Note: the PDK is modified. The flow below ran on ASAP7 with modified .lib files, in which the cells' delays, pin capacitances and power were randomly rescaled. The results are therefore not those of the original ASAP7. The other PDK files (.lef, .gds, wire RC) are unchanged.

[src/rtl/dbus_pkg.sv]
// dbus_pkg: shared constants and state encodings for the dbus/UART bridge.
//   c_BYTEW         - width of every byte lane in the bridge
//   c_DEFAULT_DEPTH - default entries per byte FIFO
//   tx_state_t      - TX FIFO -> dbus issue FSM
//   rx_state_t      - dbus receive -> RX FIFO FSM
//   utx_state_t     - RX FIFO -> UART transmitter FSM
//   dbg_state_t     - all three FSM states packed for observation
package dbus_pkg;

  localparam int c_BYTEW         = 8;
  localparam int c_DEFAULT_DEPTH = 16;

  typedef enum logic [1:0] {
    TX_IDLE    = 2'd0,
    TX_OFFER   = 2'd1,
    TX_SENDING = 2'd2
  } tx_state_t;

  typedef enum logic {
    RX_IDLE  = 1'b0,
    RX_DRAIN = 1'b1
  } rx_state_t;

  typedef enum logic [1:0] {
    UTX_IDLE      = 2'd0,
    UTX_WAIT_BUSY = 2'd1,
    UTX_WAIT_DONE = 2'd2
  } utx_state_t;

  // Idle encodings are all zero, so a reset bridge reads 0 here.
  typedef struct packed {
    tx_state_t  tx;
    rx_state_t  rx;
    utx_state_t utx;
  } dbg_state_t;

endpackage

[src/rtl/byte_fifo.sv]
// byte_fifo: synchronous byte FIFO, first-word-fall-through head.
//   i_clock  - clock, posedge
//   i_reset  - asynchronous active-high reset (pointers and count cleared)
//   i_push   - write i_data this cycle (dropped if full and not popping)
//   i_pop    - remove head this cycle (ignored if empty)
//   i_data   - byte to write
//   o_data   - current head byte (valid while o_empty = 0)
//   o_full   - count == c_DEPTH
//   o_empty  - count == 0
//   o_count  - occupancy, updates the cycle after a push/pop
module byte_fifo
  import dbus_pkg::*;
#(
  parameter  int c_DEPTH = c_DEFAULT_DEPTH,
  localparam int c_AW    = $clog2(c_DEPTH)
) (
  input  logic               i_clock,
  input  logic               i_reset,
  input  logic               i_push,
  input  logic               i_pop,
  input  logic [c_BYTEW-1:0] i_data,
  output logic [c_BYTEW-1:0] o_data,
  output logic               o_full,
  output logic               o_empty,
  output logic [c_AW:0]      o_count
);

  localparam logic [c_AW:0] c_FULLCOUNT = (c_AW + 1)'(c_DEPTH);

  logic [c_BYTEW-1:0] mem [c_DEPTH];
  logic [c_AW-1:0]    wr_ptr;
  logic [c_AW-1:0]    rd_ptr;
  logic [c_AW:0]      count;
  logic               do_push;
  logic               do_pop;

  assign o_full  = (count == c_FULLCOUNT);
  assign o_empty = (count == '0);
  assign o_count = count;
  assign o_data  = mem[rd_ptr];

  // A pop only happens with data present; a push into a full FIFO only
  // succeeds when the same cycle frees a slot.
  assign do_pop  = i_pop && !o_empty;
  assign do_push = i_push && (!o_full || do_pop);

  always_ff @(posedge i_clock) begin
    if (do_push) begin
      mem[wr_ptr] <= i_data;
    end
  end

  // Depth is a power of two, so pointers wrap by natural overflow.
  always_ff @(posedge i_clock or posedge i_reset) begin
    if (i_reset) begin
      wr_ptr <= '0;
      rd_ptr <= '0;
      count  <= '0;
    end else begin
      if (do_push) wr_ptr <= wr_ptr + 1'b1;
      if (do_pop)  rd_ptr <= rd_ptr + 1'b1;
      case ({do_push, do_pop})
        2'b10:   count <= count + 1'b1;
        2'b01:   count <= count - 1'b1;
        default: count <= count;
      endcase
    end
  end

endmodule

[src/rtl/dbus_uart_bridge.sv]
// dbus_uart_bridge: byte buffering between a UART byte interface and the
// dbus link engine.
//   UART side : i_uart_rx_data/i_uart_rx_valid (bytes in),
//               o_uart_tx_data/o_uart_tx_start/i_uart_tx_busy (bytes out)
//   dbus side : o_dbus_data/o_dbus_enable with i_dbus_busy,
//               i_dbus_receiving, i_dbus_reset (issue path);
//               i_dbus_avail/i_dbus_data/o_dbus_read (receive path)
//   status    : o_tx_count, o_rx_count, sticky o_tx_overflow, o_tx_lost,
//               o_rx_overflow (always 0), cleared by i_clear_flags
//   debug     : o_dbg_state, registered FSM states
//
// Handshakes:
//   dbus issue  - o_dbus_enable is held with stable o_dbus_data until the
//                 engine shows busy=1 with receiving=0 and reset=0; that
//                 cycle is the transfer, enable drops on the next edge.
//   dbus read   - while i_dbus_avail=1 and there is RX FIFO room the byte
//                 is taken and o_dbus_read pulses once; no further read is
//                 issued until avail has gone low.
//   UART TX     - o_uart_tx_start pulses one cycle with o_uart_tx_data
//                 stable; the next byte waits for busy to rise and fall.
//   UART RX     - every i_uart_rx_valid strobe is a byte; no backpressure.
module dbus_uart_bridge
  import dbus_pkg::*;
#(
  parameter int c_FIFODEPTH = c_DEFAULT_DEPTH,
  parameter int c_ADDRSIZE  = $clog2(c_FIFODEPTH)
) (
  input  logic               i_clock,
  input  logic               i_reset,
  input  logic [c_BYTEW-1:0] i_uart_rx_data,
  input  logic               i_uart_rx_valid,
  output logic [c_BYTEW-1:0] o_uart_tx_data,
  output logic               o_uart_tx_start,
  input  logic               i_uart_tx_busy,
  output logic [c_BYTEW-1:0] o_dbus_data,
  output logic               o_dbus_enable,
  input  logic               i_dbus_busy,
  input  logic               i_dbus_receiving,
  input  logic               i_dbus_reset,
  input  logic               i_dbus_avail,
  input  logic [c_BYTEW-1:0] i_dbus_data,
  output logic               o_dbus_read,
  input  logic               i_clear_flags,
  output logic [c_ADDRSIZE:0] o_tx_count,
  output logic [c_ADDRSIZE:0] o_rx_count,
  output logic               o_tx_overflow,
  output logic               o_rx_overflow,
  output logic               o_tx_lost,
  output dbg_state_t         o_dbg_state
);

  // ---------------------------------------------------------------- FIFOs
  logic               tx_push, tx_pop, tx_full, tx_empty;
  logic               rx_push, rx_pop, rx_full, rx_empty;
  logic [c_BYTEW-1:0] tx_head, rx_head;

  assign tx_push = i_uart_rx_valid;

  byte_fifo #(.c_DEPTH(c_FIFODEPTH)) u_tx_fifo (
    .i_clock (i_clock),
    .i_reset (i_reset),
    .i_push  (tx_push),
    .i_pop   (tx_pop),
    .i_data  (i_uart_rx_data),
    .o_data  (tx_head),
    .o_full  (tx_full),
    .o_empty (tx_empty),
    .o_count (o_tx_count)
  );

  byte_fifo #(.c_DEPTH(c_FIFODEPTH)) u_rx_fifo (
    .i_clock (i_clock),
    .i_reset (i_reset),
    .i_push  (rx_push),
    .i_pop   (rx_pop),
    .i_data  (i_dbus_data),
    .o_data  (rx_head),
    .o_full  (rx_full),
    .o_empty (rx_empty),
    .o_count (o_rx_count)
  );

  // ------------------------------------------------------- TX issue FSM
  tx_state_t          tx_state_q, tx_state_d;
  logic [c_BYTEW-1:0] dbus_data_q, dbus_data_d;
  logic               dbus_enable_q, dbus_enable_d;
  logic               tx_lost_set;

  always_ff @(posedge i_clock or posedge i_reset) begin
    if (i_reset) begin
      tx_state_q    <= TX_IDLE;
      dbus_data_q   <= '0;
      dbus_enable_q <= 1'b0;
    end else begin
      tx_state_q    <= tx_state_d;
      dbus_data_q   <= dbus_data_d;
      dbus_enable_q <= dbus_enable_d;
    end
  end

  always_comb begin
    tx_state_d    = tx_state_q;
    dbus_data_d   = dbus_data_q;
    dbus_enable_d = dbus_enable_q;
    tx_pop        = 1'b0;
    tx_lost_set   = 1'b0;
    case (tx_state_q)
      TX_IDLE: begin
        if (!tx_empty && !i_dbus_reset) begin
          dbus_data_d   = tx_head;
          dbus_enable_d = 1'b1;
          tx_state_d    = TX_OFFER;
        end
      end
      TX_OFFER: begin
        // Busy caused by an incoming frame is not an accept; the engine
        // comes back for the offered byte once its receive completes.
        if (i_dbus_busy && !i_dbus_receiving && !i_dbus_reset) begin
          dbus_enable_d = 1'b0;
          tx_pop        = 1'b1;
          tx_state_d    = TX_SENDING;
        end
      end
      TX_SENDING: begin
        // A link reset here kills the byte already handed over; it is
        // reported, not retried.
        if (i_dbus_reset) begin
          tx_lost_set = 1'b1;
        end
        if (!i_dbus_busy) begin
          tx_state_d = TX_IDLE;
        end
      end
      default: begin
        dbus_enable_d = 1'b0;
        tx_state_d    = TX_IDLE;
      end
    endcase
  end

  // ------------------------------------------------------ dbus read FSM
  rx_state_t rx_state_q, rx_state_d;
  logic      dbus_read_q, dbus_read_d;

  always_ff @(posedge i_clock or posedge i_reset) begin
    if (i_reset) begin
      rx_state_q  <= RX_IDLE;
      dbus_read_q <= 1'b0;
    end else begin
      rx_state_q  <= rx_state_d;
      dbus_read_q <= dbus_read_d;
    end
  end

  always_comb begin
    rx_state_d  = rx_state_q;
    dbus_read_d = 1'b0;
    rx_push     = 1'b0;
    case (rx_state_q)
      RX_IDLE: begin
        // No room means no read: avail stays up and the engine stops
        // accepting frames, which is the receive-side backpressure.
        if (i_dbus_avail && !rx_full) begin
          rx_push     = 1'b1;
          dbus_read_d = 1'b1;
          rx_state_d  = RX_DRAIN;
        end
      end
      RX_DRAIN: begin
        // avail lingers for the engine's read latency; waiting for it to
        // fall keeps the same byte from being pushed twice.
        if (!i_dbus_avail) begin
          rx_state_d = RX_IDLE;
        end
      end
      default: rx_state_d = RX_IDLE;
    endcase
  end

  // ------------------------------------------------------ UART TX FSM
  utx_state_t         utx_state_q, utx_state_d;
  logic [c_BYTEW-1:0] uart_data_q, uart_data_d;
  logic               uart_start_q, uart_start_d;

  always_ff @(posedge i_clock or posedge i_reset) begin
    if (i_reset) begin
      utx_state_q  <= UTX_IDLE;
      uart_data_q  <= '0;
      uart_start_q <= 1'b0;
    end else begin
      utx_state_q  <= utx_state_d;
      uart_data_q  <= uart_data_d;
      uart_start_q <= uart_start_d;
    end
  end

  always_comb begin
    utx_state_d  = utx_state_q;
    uart_data_d  = uart_data_q;
    uart_start_d = 1'b0;
    rx_pop       = 1'b0;
    case (utx_state_q)
      UTX_IDLE: begin
        if (!rx_empty && !i_uart_tx_busy) begin
          uart_data_d  = rx_head;
          uart_start_d = 1'b1;
          rx_pop       = 1'b1;
          utx_state_d  = UTX_WAIT_BUSY;
        end
      end
      // busy only rises the cycle after start, so wait for the rise
      // before looking for the fall.
      UTX_WAIT_BUSY: if (i_uart_tx_busy)  utx_state_d = UTX_WAIT_DONE;
      UTX_WAIT_DONE: if (!i_uart_tx_busy) utx_state_d = UTX_IDLE;
      default:       utx_state_d = UTX_IDLE;
    endcase
  end

  // ------------------------------------------------------- sticky flags
  logic tx_overflow_q, tx_lost_q;
  logic tx_ovf_set;

  assign tx_ovf_set = i_uart_rx_valid && tx_full && !tx_pop;

  // Set takes priority so an event in the clearing cycle is not lost.
  always_ff @(posedge i_clock or posedge i_reset) begin
    if (i_reset) begin
      tx_overflow_q <= 1'b0;
      tx_lost_q     <= 1'b0;
    end else begin
      if (tx_ovf_set)         tx_overflow_q <= 1'b1;
      else if (i_clear_flags) tx_overflow_q <= 1'b0;
      if (tx_lost_set)        tx_lost_q     <= 1'b1;
      else if (i_clear_flags) tx_lost_q     <= 1'b0;
    end
  end

  // ------------------------------------------------------------ outputs
  assign o_dbus_data     = dbus_data_q;
  assign o_dbus_enable   = dbus_enable_q;
  assign o_dbus_read     = dbus_read_q;
  assign o_uart_tx_data  = uart_data_q;
  assign o_uart_tx_start = uart_start_q;
  assign o_tx_overflow   = tx_overflow_q;
  assign o_tx_lost       = tx_lost_q;
  assign o_rx_overflow   = 1'b0;

  always_comb begin
    o_dbg_state     = '0;
    o_dbg_state.tx  = tx_state_q;
    o_dbg_state.rx  = rx_state_q;
    o_dbg_state.utx = utx_state_q;
  end

endmodule

[config.mk]
export PLATFORM = asap7
export DESIGN_NAME = dbus_uart_bridge
export DESIGN_NICKNAME = d
export VERILOG_FILES = /design/src/rtl/dbus_pkg.sv /design/src/rtl/byte_fifo.sv /design/src/rtl/dbus_uart_bridge.sv
export SDC_FILE = /design/constraint.sdc
export NUM_CORES = 1
export LEC_CHECK = 0
export ABC_AREA = 0
export BUFFER_PORTS_ARGS = -buffer_cell BUFx2_ASAP7_75t_R
export CORE_ASPECT_RATIO = 0.8
export CORE_MARGIN = 2
export CORE_UTILIZATION = 40
export CORNER = TC
export DETAILED_ROUTE_END_ITERATION = 10
export HOLD_SLACK_MARGIN = 6.0
export SYNTH_ARGS = -nofsm -noshare
export SYNTH_HDL_FRONTEND = slang
export SYNTH_SLANG_ARGS = --single-unit
export TC_NLDM_LIB_FILES = /design/modified/asap7sc7p5t_AO_RVT_TT_nldm_211120.lib /design/modified/asap7sc7p5t_INVBUF_RVT_TT_nldm_220122.lib /design/modified/asap7sc7p5t_OA_RVT_TT_nldm_211120.lib /design/modified/asap7sc7p5t_SIMPLE_RVT_TT_nldm_211120.lib /design/modified/asap7sc7p5t_SEQ_RVT_TT_nldm_220123.lib
[constraint.sdc]
# times in ps, capacitances in fF
create_clock -name i_clock -period 400 [get_ports i_clock]
set_input_delay 100 -clock i_clock [delete_from_list [all_inputs] [get_ports i_clock]]
set_output_delay 100 -clock i_clock [all_outputs]
set_load 3 [all_outputs]
[asap7_excerpts/config.mk]
# Excerpt of asap7/config.mk
# A value set with ?= is a default, which the design's own settings replace.
export DONT_USE_CELLS          = *x1p*_ASAP7* *xp*_ASAP7*
export DONT_USE_CELLS          += SDF* ICG*
export IO_PLACER_H             ?= M4
export IO_PLACER_V             ?= M5
export MIN_ROUTING_LAYER       ?= M2
export MIN_CLK_ROUTING_LAYER   ?= M4
export MAX_ROUTING_LAYER       ?= M7
[asap7_excerpts/tech.lef]
# Excerpt of asap7/lef/asap7_tech_1x_201209.lef
LAYER M1
  TYPE ROUTING ;
  DIRECTION VERTICAL ;
  PITCH 0.036 ;
  WIDTH 0.018 ;
END M1
LAYER M2
  TYPE ROUTING ;
  DIRECTION HORIZONTAL ;
  WIDTH 0.018 ;
  PITCH 0.045 0.036 ;
END M2
LAYER M3
  TYPE ROUTING ;
  DIRECTION VERTICAL ;
  PITCH 0.036 ;
  WIDTH 0.018 ;
END M3
LAYER M4
  TYPE ROUTING ;
  DIRECTION HORIZONTAL ;
  PITCH 0.048 ;
  WIDTH 0.024 ;
END M4
LAYER M5
  TYPE ROUTING ;
  DIRECTION VERTICAL ;
  PITCH 0.048 ;
  WIDTH 0.024 ;
END M5
LAYER M6
  TYPE ROUTING ;
  DIRECTION HORIZONTAL ;
  PITCH 0.064 ;
  WIDTH 0.032 ;
END M6
LAYER M7
  TYPE ROUTING ;
  DIRECTION VERTICAL ;
  PITCH 0.064 ;
  WIDTH 0.032 ;
  TYPE ROUTING ;
  DIRECTION VERTICAL ;
END M7
# Excerpt of asap7/lef/asap7sc7p5t_28_R_1x_220121a.lef
SITE asap7sc7p5t
  CLASS CORE ;
  SIZE 0.054 BY 0.270 ;
END asap7sc7p5t
[asap7_excerpts/setRC.tcl]
# Excerpt of asap7/setRC.tcl
# Resistance in kohm and capacitance in fF, per um of wire. Final timing uses extracted values instead.
set_layer_rc -layer M2 -resistance 4.62311E-02 -capacitance 1.84542E-01
set_layer_rc -layer M3 -resistance 3.63251E-02 -capacitance 1.53955E-01
set_layer_rc -layer M4 -resistance 2.03083E-02 -capacitance 1.89434E-01
set_layer_rc -layer M5 -resistance 1.93005E-02 -capacitance 1.71593E-01
set_layer_rc -layer M6 -resistance 1.18619E-02 -capacitance 1.76146E-01
set_layer_rc -layer M7 -resistance 1.25311E-02 -capacitance 1.47030E-01
set_wire_rc -signal -resistance 3.23151E-02 -capacitance 1.73323E-01
set_wire_rc -clock -resistance 5.13971E-02 -capacitance 1.44549E-01
[asap7_excerpts/modified/cells.lib]
/* modified .lib (not the original values) */
/* An excerpt, not the whole library; the values are the modified ones that the flow read. Cells:
   for some kinds of gate, the type with the most total area after synthesis. It also covers part of
   the worst setup path after layout. Some of that path's arcs have their delay table, with only the
   index points near the path's slews and loads. Of an arc's conditions, only those that set its
   delay on the path are kept. The other tables are samples, cut to their first index points. All
   files have the units and conditions of the first. Other cells, attributes and tables are omitted.
   */
/* /design/modified/asap7sc7p5t_AO_RVT_TT_nldm_211120.lib (modified) */
library (asap7sc7p5t_AO_RVT_TT_nldm_211120) {
  delay_model : table_lookup;
  capacitive_load_unit (1,ff);
  leakage_power_unit : "1pW";
  time_unit : "1ps";
  voltage_unit : "1V";
  nom_voltage : 0.7;
  lu_table_template (delay_template_7x7_x1) {
    variable_1 : input_net_transition;
    variable_2 : total_output_net_capacitance;
  }
  power_lut_template (power_template_7x7_x1) {
    variable_1 : input_transition_time;
    variable_2 : total_output_net_capacitance;
  }
  cell (AO21x1_ASAP7_75t_R) {
    area : 0.08748;
    leakage_power () {
      value : 65.5198;
    }
    pin (Y) {
      direction : output;
      function : "(A1 * A2) + (B)";
      internal_power () {
        related_pin : "B";
        when : "(!A1 * !A2)";
        rise_power (power_template_7x7_x1) {
          index_1 ("5, 10, 20");
          index_2 ("0.72, 1.44, 2.88");
          values ( \
            "0.0929862, 0.0967159, 0.0997694", \
            "0.089159, 0.092678, 0.0958438", \
            "0.0854091, 0.0883749, 0.0923698" \
          );
        }
      }
    }
    pin (A1) {
      direction : input;
      capacitance : 0.417019;
    }
    pin (A2) {
      direction : input;
      capacitance : 0.427515;
    }
    pin (B) {
      direction : input;
      capacitance : 0.428053;
    }
  }
  cell (AO22x1_ASAP7_75t_R) {
    area : 0.13122;
    pin (Y) {
      direction : output;
      function : "(A1 * A2) + (B1 * B2)";
      timing () {
        related_pin : "A2";
        timing_sense : positive_unate;
        timing_type : combinational;
        when : "(A1 * !B1 * B2)";
        cell_rise (delay_template_7x7_x1) {
          index_1 ("5, 10");
          index_2 ("0.72, 1.44");
          values ( \
            "24.6599, 28.8384", \
            "26.3886, 30.5601" \
          );
        }
      }
    }
    pin (A1) {
      direction : input;
      capacitance : 0.279965;
    }
    pin (A2) {
      direction : input;
      capacitance : 0.306432;
    }
    pin (B1) {
      direction : input;
      capacitance : 0.297699;
    }
    pin (B2) {
      direction : input;
      capacitance : 0.317581;
    }
  }
}
/* /design/modified/asap7sc7p5t_INVBUF_RVT_TT_nldm_220122.lib (modified) */
library (asap7sc7p5t_INVBUF_RVT_TT_nldm_211120) {
  lu_table_template (delay_template_7x7_x1) {
    variable_1 : input_net_transition;
    variable_2 : total_output_net_capacitance;
  }
  power_lut_template (power_template_7x7_x1) {
    variable_1 : input_transition_time;
    variable_2 : total_output_net_capacitance;
  }
  cell (BUFx2_ASAP7_75t_R) {
    area : 0.0729;
    leakage_power () {
      value : 105.048;
    }
    pin (Y) {
      direction : output;
      function : "A";
      timing () {
        related_pin : "A";
        timing_sense : positive_unate;
        timing_type : combinational;
        cell_rise (delay_template_7x7_x1) {
          index_1 ("5, 10");
          index_2 ("1.44, 2.88, 5.76");
          values ( \
            "12.3402, 14.7562, 19.1099", \
            "13.6355, 16.0008, 20.4342" \
          );
        }
      }
      internal_power () {
        related_pin : "A";
        rise_power (power_template_7x7_x1) {
          index_1 ("5, 10, 20");
          index_2 ("1.44, 2.88, 5.76");
          values ( \
            "0.158152, 0.165715, 0.172544", \
            "0.154835, 0.16177, 0.169504", \
            "0.147931, 0.152358, 0.157324" \
          );
        }
      }
    }
    pin (A) {
      direction : input;
      capacitance : 0.560993;
    }
  }
  cell (INVx1_ASAP7_75t_R) {
    area : 0.04374;
    leakage_power () {
      value : 40.927;
    }
    pin (Y) {
      direction : output;
      function : "!A";
      timing () {
        related_pin : "A";
        timing_sense : negative_unate;
        timing_type : combinational;
        cell_rise (delay_template_7x7_x1) {
          index_1 ("10, 20, 40");
          index_2 ("0.72, 1.44, 2.88");
          values ( \
            "7.56844, 10.1058, 15.0622", \
            "10.0861, 13.2837, 18.4132", \
            "13.6502, 18.0078, 24.5654" \
          );
        }
      }
    }
    pin (A) {
      direction : input;
      capacitance : 0.588932;
    }
  }
}
/* /design/modified/asap7sc7p5t_OA_RVT_TT_nldm_211120.lib (modified) */
library (asap7sc7p5t_OA_RVT_TT_nldm_211120) {
  lu_table_template (delay_template_7x7_x1) {
    variable_1 : input_net_transition;
    variable_2 : total_output_net_capacitance;
  }
  cell (OA21x2_ASAP7_75t_R) {
    area : 0.10206;
    leakage_power () {
      value : 124.475;
    }
    pin (Y) {
      direction : output;
      function : "(A1 * B) + (A2 * B)";
      timing () {
        related_pin : "A1";
        timing_sense : positive_unate;
        timing_type : combinational;
        cell_rise (delay_template_7x7_x1) {
          index_1 ("5, 10, 20");
          index_2 ("1.44, 2.88");
          values ( \
            "20.1935, 23.7242", \
            "21.6495, 25.1778", \
            "24.8187, 28.2934" \
          );
        }
      }
    }
    pin (A1) {
      direction : input;
      capacitance : 0.460388;
    }
    pin (A2) {
      direction : input;
      capacitance : 0.48546;
    }
    pin (B) {
      direction : input;
      capacitance : 0.475303;
    }
  }
}
/* /design/modified/asap7sc7p5t_SIMPLE_RVT_TT_nldm_211120.lib (modified) */
library (asap7sc7p5t_SIMPLE_RVT_TT_nldm_211120) {
  lu_table_template (delay_template_7x7_x1) {
    variable_1 : input_net_transition;
    variable_2 : total_output_net_capacitance;
  }
  cell (AND2x2_ASAP7_75t_R) {
    area : 0.08748;
    leakage_power () {
      value : 58.4165;
    }
    pin (Y) {
      direction : output;
      function : "(A * B)";
    }
    pin (A) {
      direction : input;
      capacitance : 0.343161;
    }
    pin (B) {
      direction : input;
      capacitance : 0.373689;
    }
  }
  cell (AND4x2_ASAP7_75t_R) {
    area : 0.11664;
    pin (Y) {
      direction : output;
      function : "(A * B * C * D)";
      timing () {
        related_pin : "C";
        timing_sense : positive_unate;
        timing_type : combinational;
        cell_rise (delay_template_7x7_x1) {
          index_1 ("40, 80");
          index_2 ("1.44, 2.88, 5.76");
          values ( \
            "39.2975, 43.7429, 50.9186", \
            "44.7692, 49.3458, 56.7524" \
          );
        }
      }
    }
    pin (A) {
      direction : input;
      capacitance : 0.421812;
    }
    pin (B) {
      direction : input;
      capacitance : 0.39132;
    }
    pin (C) {
      direction : input;
      capacitance : 0.389565;
    }
    pin (D) {
      direction : input;
      capacitance : 0.401729;
    }
  }
  cell (FAx1_ASAP7_75t_R) {
    area : 0.20412;
    leakage_power () {
      value : 114.582;
    }
    pin (CON) {
      direction : output;
      function : "(!A * !B) + (!A * !CI) + (!B * !CI)";
      timing () {
        related_pin : "CI";
        timing_sense : negative_unate;
        timing_type : combinational;
        when : "(A * !B)";
        cell_fall (delay_template_7x7_x1) {
          index_1 ("5, 10, 20");
          index_2 ("1.44, 2.88");
          values ( \
            "19.4941, 28.3865", \
            "21.2719, 30.1719", \
            "24.591, 33.5915" \
          );
        }
      }
    }
    pin (SN) {
      direction : output;
      function : "(A * B * !CI) + (A * !B * CI) + (!A * B * CI) + (!A * !B * !CI)";
    }
    pin (A) {
      direction : input;
      capacitance : 1.33368;
    }
    pin (B) {
      direction : input;
      capacitance : 1.4576;
    }
    pin (CI) {
      direction : input;
      capacitance : 1.09096;
    }
  }
  cell (NAND2x1_ASAP7_75t_R) {
    area : 0.08748;
    leakage_power () {
      value : 45.6178;
    }
    pin (Y) {
      direction : output;
      function : "(!A) + (!B)";
      timing () {
        related_pin : "A";
        timing_sense : negative_unate;
        timing_type : combinational;
        cell_rise (delay_template_7x7_x1) {
          index_1 ("5, 10");
          index_2 ("0.72, 1.44, 2.88");
          values ( \
            "8.92431, 11.4735, 16.4456", \
            "10.3995, 13.0324, 17.9879" \
          );
        }
      }
    }
    pin (A) {
      direction : input;
      capacitance : 0.752539;
    }
    pin (B) {
      direction : input;
      capacitance : 0.752652;
    }
  }
  cell (NOR2x1_ASAP7_75t_R) {
    area : 0.08748;
    leakage_power () {
      value : 34.4664;
    }
    pin (Y) {
      direction : output;
      function : "(!A * !B)";
    }
    pin (A) {
      direction : input;
      capacitance : 0.951292;
    }
    pin (B) {
      direction : input;
      capacitance : 0.966321;
    }
  }
  cell (NOR2x2_ASAP7_75t_R) {
    area : 0.1458;
    pin (Y) {
      direction : output;
      function : "(!A * !B)";
      timing () {
        related_pin : "B";
        timing_sense : negative_unate;
        timing_type : combinational;
        cell_rise (delay_template_7x7_x1) {
          index_1 ("10, 20");
          index_2 ("1.44, 2.88");
          values ( \
            "6.92367, 9.01138", \
            "8.69974, 11.207" \
          );
        }
      }
    }
    pin (A) {
      direction : input;
      capacitance : 1.83425;
    }
    pin (B) {
      direction : input;
      capacitance : 1.94829;
    }
  }
  cell (OR3x1_ASAP7_75t_R) {
    area : 0.08748;
    leakage_power () {
      value : 69.1505;
    }
    pin (Y) {
      direction : output;
      function : "(A) + (B) + (C)";
    }
    pin (A) {
      direction : input;
      capacitance : 0.579679;
    }
    pin (B) {
      direction : input;
      capacitance : 0.542001;
    }
    pin (C) {
      direction : input;
      capacitance : 0.542281;
    }
  }
  cell (OR4x2_ASAP7_75t_R) {
    area : 0.11664;
    pin (Y) {
      direction : output;
      function : "(A) + (B) + (C) + (D)";
      timing () {
        related_pin : "C";
        timing_sense : positive_unate;
        timing_type : combinational;
        cell_fall (delay_template_7x7_x1) {
          index_1 ("20, 40, 80");
          index_2 ("1.44, 2.88, 5.76");
          values ( \
            "43.0622, 47.2929, 53.972", \
            "46.5244, 50.7591, 57.4223", \
            "52.7721, 57.1487, 63.9536" \
          );
        }
      }
    }
    pin (A) {
      direction : input;
      capacitance : 0.582367;
    }
    pin (B) {
      direction : input;
      capacitance : 0.540545;
    }
    pin (C) {
      direction : input;
      capacitance : 0.537358;
    }
    pin (D) {
      direction : input;
      capacitance : 0.554423;
    }
  }
  cell (TIEHIx1_ASAP7_75t_R) {
    area : 0.04374;
    leakage_power () {
      value : 0.552405;
    }
    pin (H) {
      direction : output;
      function : "1";
    }
  }
  cell (XNOR2x2_ASAP7_75t_R) {
    area : 0.16038;
    leakage_power () {
      value : 101.711;
    }
    pin (Y) {
      direction : output;
      function : "(A * B) + (!A * !B)";
      timing () {
        related_pin : "B";
        timing_sense : negative_unate;
        timing_type : combinational;
        when : "!A";
        cell_fall (delay_template_7x7_x1) {
          index_1 ("10, 20");
          index_2 ("1.44, 2.88");
          values ( \
            "31.6957, 34.9179", \
            "34.032, 37.2759" \
          );
        }
      }
    }
    pin (A) {
      direction : input;
      capacitance : 1.05047;
    }
    pin (B) {
      direction : input;
      capacitance : 1.01558;
    }
  }
}
/* /design/modified/asap7sc7p5t_SEQ_RVT_TT_nldm_220123.lib (modified) */
library (asap7sc7p5t_SEQ_RVT_TT_nldm_220123) {
  lu_table_template (delay_template_7x7) {
    variable_1 : input_net_transition;
    variable_2 : total_output_net_capacitance;
  }
  power_lut_template (passive_power_template_7x1) {
    variable_1 : input_transition_time;
  }
  cell (DFFASRHQNx1_ASAP7_75t_R) {
    area : 0.37908;
    pin (QN) {
      direction : output;
      function : "IQN";
      timing () {
        related_pin : "CLK";
        timing_sense : non_unate;
        timing_type : rising_edge;
        cell_rise (delay_template_7x7) {
          index_1 ("10, 20");
          index_2 ("2.88, 5.76, 11.52");
          values ( \
            "49.3805, 59.8204, 77.7866", \
            "51.8695, 62.3058, 80.287" \
          );
        }
      }
    }
    pin (CLK) {
      direction : input;
      capacitance : 0.467528;
    }
    pin (D) {
      direction : input;
      capacitance : 0.567296;
    }
    pin (RESETN) {
      direction : input;
      capacitance : 0.747188;
    }
    pin (SETN) {
      direction : input;
      capacitance : 1.09024;
    }
    ff (IQN,IQNN) {
      clear : "!SETN";
      clocked_on : "CLK";
      next_state : "!D";
      preset : "!RESETN";
    }
  }
  cell (DFFHQNx1_ASAP7_75t_R) {
    area : 0.2916;
    leakage_power () {
      value : 103.382;
    }
    pin (QN) {
      direction : output;
      function : "IQN";
    }
    pin (CLK) {
      direction : input;
      capacitance : 0.479483;
      internal_power () {
        when : "(!D * !QN)";
        fall_power (passive_power_template_7x1) {
          index_1 ("5, 10");
          values ( \
            "0.436116, 0.433508" \
          );
        }
      }
    }
    pin (D) {
      direction : input;
      capacitance : 0.56441;
    }
    ff (IQN,IQNN) {
      clocked_on : "CLK";
      next_state : "!D";
    }
  }
}
The following results are with the modified .lib, not the original.
## Cells and area after synthesis, for the excerpt's cell types

Cells by type:

| cell | number | area (µm²) |
|---|---|---|
| DFFHQNx1 | 256 | 74.650 |
| AO21x1 | 251 | 21.957 |
| DFFASRHQNx1 | 52 | 19.712 |
| BUFx2 | 217 | 15.819 |
| OA21x2 | 141 | 14.390 |
| NAND2x1 | 163 | 14.259 |
| AND2x2 | 120 | 10.498 |
| NOR2x1 | 114 | 9.973 |
| INVx1 | 95 | 4.155 |
| XNOR2x2 | 16 | 2.566 |
| OR3x1 | 24 | 2.100 |
| FAx1 | 2 | 0.408 |
| AO22x1 | 2 | 0.262 |
| OR4x2 | 2 | 0.233 |
| NOR2x2 | 1 | 0.146 |
| AND4x2 | 1 | 0.117 |
| TIEHIx1 | 1 | 0.044 |
| types not in the excerpt (29) | 253 | 31.478 |
| total | 1711 | 222.768 |

## Worst setup path after layout, arc by arc

Extracted parasitics: loads include the wires, and delays are computed at the effective capacitance, not at the whole load.

| start of the path | value |
|---|---|
| kind | reg-to-reg |
| clock arrival at the launching flip-flop | 62.9 ps |

Arc by arc:

| cell | pins | edges | input wire delay (ps) | input transition (ps) | fanout | load capacitance (fF) | arc delay (ps) |
|---|---|---|---|---|---|---|---|
| DFFASRHQNx1 | CLK to QN | rise to rise | 0.0 | 14.1 | 7 | 4.77 | 56.8 |
| AND4x2 | C to Y | rise to rise | 1.0 | 43.1 | 3 | 1.92 | 41.1 |
| AO21x2 | A2 to Y | rise to rise | 0.2 | 18.1 | 5 | 4.88 | 37.2 |
| INVx4 | A to Y | rise to fall | 0.1 | 31.4 | 6 | 5.20 | 12.7 |
| NOR2x2 | B to Y | fall to rise | 0.2 | 14.8 | 3 | 2.18 | 8.9 |
| FAx1 | CI to CON | rise to fall | 0.3 | 11.1 | 3 | 1.83 | 24.0 |
| OR4x2 | C to Y | fall to fall | 0.2 | 39.5 | 1 | 0.63 | 44.1 |
| INVx1 | A to Y | fall to rise | 0.0 | 12.5 | 1 | 0.46 | 7.2 |
| AO22x1 | A2 to Y | rise to rise | 0.0 | 7.2 | 1 | 1.19 | 28.1 |
| XNOR2x2 | B to Y | rise to fall | 0.1 | 19.4 | 1 | 0.62 | 32.0 |

| end of the path | value |
|---|---|
| arrival time | 357.2 ps |
| data required time | 457.4 ps |
| slack | 100.2 ps |

The following results are with the modified .lib, not the original.
==> metrics.md <==
| Metric | Value |
|---|---|
| R2R depth | `9` |
| Vias | `13726` |
| Top-area cell type share of the netlist area | `0.335` |
| Synth cell types | `46` |
| Grt M2 use | `0.186` |
| Combinational Power Share | `0.430` |
| Post-Syn Instances | `1711` |
| Setup Skew | `8.05 ps` |
| Overflow after GRT | `0` |
| Synth Cell Area | `223 sq um` |
| Status | `finished, final reports clean` |
| Hold slack | `38.3 ps` |
| Lkg Pwr | `91.2 nW` |
| Commonest cells in the netlist | `DFFHQNx1 (256), AO21x1 (251), BUFx2 (217), NAND2x1 (163), OA21x2 (141)` |
| Setup TNS | `0 ps` |
| RSZ-0062 raised after global routing | `no` |
| Clk pwr share | `0.166` |
| Peak Freq | `3340 MHz` |
| Hold WC Path Type | `reg2reg` |
| Port bufs | `60` |
| Largest stage delay, worst path | `57 ps` |
| Async SR Flop Fraction | `0.169` |
| Inserted Clock Buffers | `18` |
| Final critical-path share of the clock period | `0.749` |
| CTS tree | `done` |
| Layout area overhead | `0.242%` |
| Crit path capture type | `register` |
| IO Count | `62` |
| Clock Latency Late Sink | `64 ps` |
| GR peak layer | `M2` |
| # nets final | `1624` |
| # setup viols final | `0` |
| Setup ws final | `100 ps` |
| Die area | `763 sq um` |
| Cell area after layout | `223 sq um` |
| First-pass GRT wire length | `6710 microns` |
| Core footprint | `547 sq um` |
| P_sw | `0.00146 W` |
| Root Buffer | `BUFx8` |
| Top cells by area, synth | `DFFHQNx1 (34%), AO21x1 (9.9%), DFFASRHQNx1 (8.8%), BUFx2 (7.1%), OA21x2 (6.5%)` |
| # rows | `77` |
| DR iter-0 viols | `409` |
| Max-Cap Viols | `0` |
| Total GRT Usage | `0.0668` |
| Flop pwr share | `0.404` |
| Layout cell share with drive strength beyond 1 | `0.280` |
| Antenna diodes | `0` |
| Final core utilization | `0.408` |
| Worst Setup Path Type | `reg2reg` |
| Period minus WS final | `300 ps` |
| Most common cell in the netlist | `DFFHQNx1` |
| Worst slew pin tran | `170 ps` |
| Largest net degree at the start of global routing | `73` |
| Peak supply drop | `5.82 mV` |
| Pre-antenna DRT Iters | `5` |
| Post-cts repair resize count | `0` |
| Routability cong. | `0.555` |
| Global Route M3 Usage | `0.117` |
| Arrival time at the worst endpoint | `357 ps` |
| Postcts setup bufs | `0` |
| Sequential fraction of the synthesis area | `0.424` |
| Initial Util | `0.407` |
| Worst path slowest cell | `DFFASRHQNx1` |
| Worst-path clk slew | `14 ps` |
| Synth area leader | `DFFHQNx1` |
| Pre-CTS setup slack | `71.8 ps` |
| Final hold vios | `0` |
| CP max FO | `7` |
| Hold path cells | `1` |
| Mapped Avg Cell Area | `0.130 sq um` |
| Fin. max-slew vios | `0` |
| Yosys reg bits | `308` |
| Sink Count | `308` |
| Area after DPL | `216 sq um` |
| Internal power | `0.00253 W` |
| PD cells | `17900 mW/mm^2` |
| CTS max path bufs | `3` |
| Htree depth | `1` |
| Switching share of power | `0.365` |
| Die X | `30.4 microns` |
| Antenna Nets Post-Route | `0` |
| Rel. slew slack | `0.469` |
| Drt wl/cell | `2.44 microns` |
| Cell Chain, Critical Path | `AND4x2 > AO21x2 > INVx4 > NOR2x2 > FAx1 > OR4x2 > INVx1 > AO22x1 > XNOR2x2` |
| Drt via density | `7.62` |
| GRT M4 Usage | `0.0163` |
| # DRC | `0` |
| HPWL Detailed | `2880 microns` |
| Routed Wire Length | `4400 microns` |
| Required time worst endpoint | `457 ps` |
| Vias in the first global route | `11853` |
| Die Y | `25.1 microns` |
| Ys Warns | `1` |
| # hold bufs at CTS | `0` |
| Startpoint Class | `register` |
| Most used DFF post-synth | `DFFHQNx1` |
## per-layer routing
layer,share of wire,vias to the layer above,wire length (microns)
M6,0,0,0
M2,0.47,7739,2070
M4,0.088,77,387
M3,0.43,631,1870
M5,0.016,0,69
M1,-,5279,-
M7,0,-,0
## final timing paths
kind,endpoint,slack (ps),from
setup / recovery,u_rx_fifo.o_count[4]$_DFFE_PP0P_,100,u_rx_fifo.o_count[2]$_DFFE_PP0P_
hold / removal,u_rx_fifo.mem[7][6]$_DFFE_PP_,38,u_rx_fifo.mem[7][6]$_DFFE_PP_
setup reg to reg,u_rx_fifo.o_count[4]$_DFFE_PP0P_,100,u_rx_fifo.o_count[2]$_DFFE_PP0P_
hold reg to reg,u_rx_fifo.mem[7][6]$_DFFE_PP_,38,u_rx_fifo.mem[7][6]$_DFFE_PP_
max in group asynchronous,o_tx_lost$_DFFE_PP0P_,250,i_reset
min in group asynchronous,u_rx_fifo.wr_ptr[3]$_DFFE_PP0P_,78,i_reset
## state kept, by name, summed over array words and instances (netlist names), 2 cells and up
signal,cells
utx_state_q,2
u_tx_fifo.rd_ptr,4
u_rx_fifo.o_count,5
u_rx_fifo.wr_ptr,4
o_uart_tx_data,8
u_tx_fifo.wr_ptr,4
u_tx_fifo.mem,128
o_dbus_data,8
u_rx_fifo.mem,128
u_rx_fifo.rd_ptr,4
u_tx_fifo.o_count,5
tx_state_q,2
## cells in the final DEF (no fill, tap or decap), types with 13 or more instances in the layout
| cell type | n |
|---|---|
| AND2x2 | 120 |
| AND3x1 | 40 |
| AND4x1 | 13 |
| AO211x2 | 15 |
| AO21x1 | 251 |
| AO221x1 | 35 |
| BUFx16f | 17 |
| BUFx2 | 64 |
| BUFx3 | 16 |
| DFFASRHQNx1 | 52 |
| DFFHQNx1 | 256 |
| INVx1 | 94 |
| NAND2x1 | 163 |
| NOR2x1 | 114 |
| OA211x2 | 25 |
| OA21x2 | 141 |
| OAI22x1 | 14 |
| OR3x1 | 24 |
| TIEHIx1 | 52 |
| XNOR2x2 | 16 |
## cell type report
cell class / count / area, sq um
fill: 2644 / 323
multi-input combinational: 1041 / 103
sequential: 308 / 94.4
clock buffer: 27 / 6.82
timing repair buffer: 76 / 5.77
tap: 193 / 5.63
inverter: 99 / 4.45
tie: 53 / 2.32
clock inverter: 5 / 0.671
## power by group through the flow
stage	registers, W	logic (W)	clock network (W)
after floorplan	0.00157	0.00177	0
after global placement	0.00163	0.00170	0
after detailed placement	0.00163	0.00171	0
after CTS	0.00162	0.00172	0.000669
after global routing	0.00164	0.00182	0.000696
final	0.00161	0.00171	0.000662
## logic make-up (layout without fill, tap and decap cells)
family                     after synthesis  in the layout  synth area share
DFF                                    308            308             0.424
AOI/OAI and AO/OA                      516            516             0.245
other                                    2             53          0.000393
and+or+nand+nor                        502            502             0.202
adders and majority gates                2              2           0.00183
buffers and inverters                  360            207             0.112
xor gates and xnor gates                21             21            0.0154
## through the flow
stage                     cells  power (W)
final                      1802    0.00399
after global routing       1802    0.00416
after CTS                  1802    0.00400
after detailed placement   1770    0.00334
after global placement     1770    0.00333
after floorplan            1762    0.00334
## critical path, delay by kind of cell, from the launching register on
| family | cells | cell delay (ps) |
|---|---|---|
| and+or+nand+nor | 3 | 94 |
| AOI/OAI and AO/OA | 2 | 65 |
| DFF | 1 | 57 |
| xor gates and xnor gates | 1 | 32 |
| adders and majority gates | 1 | 24 |
| buffers and inverters | 2 | 20 |
No activity file was read; power rests on OpenSTA's default activity.
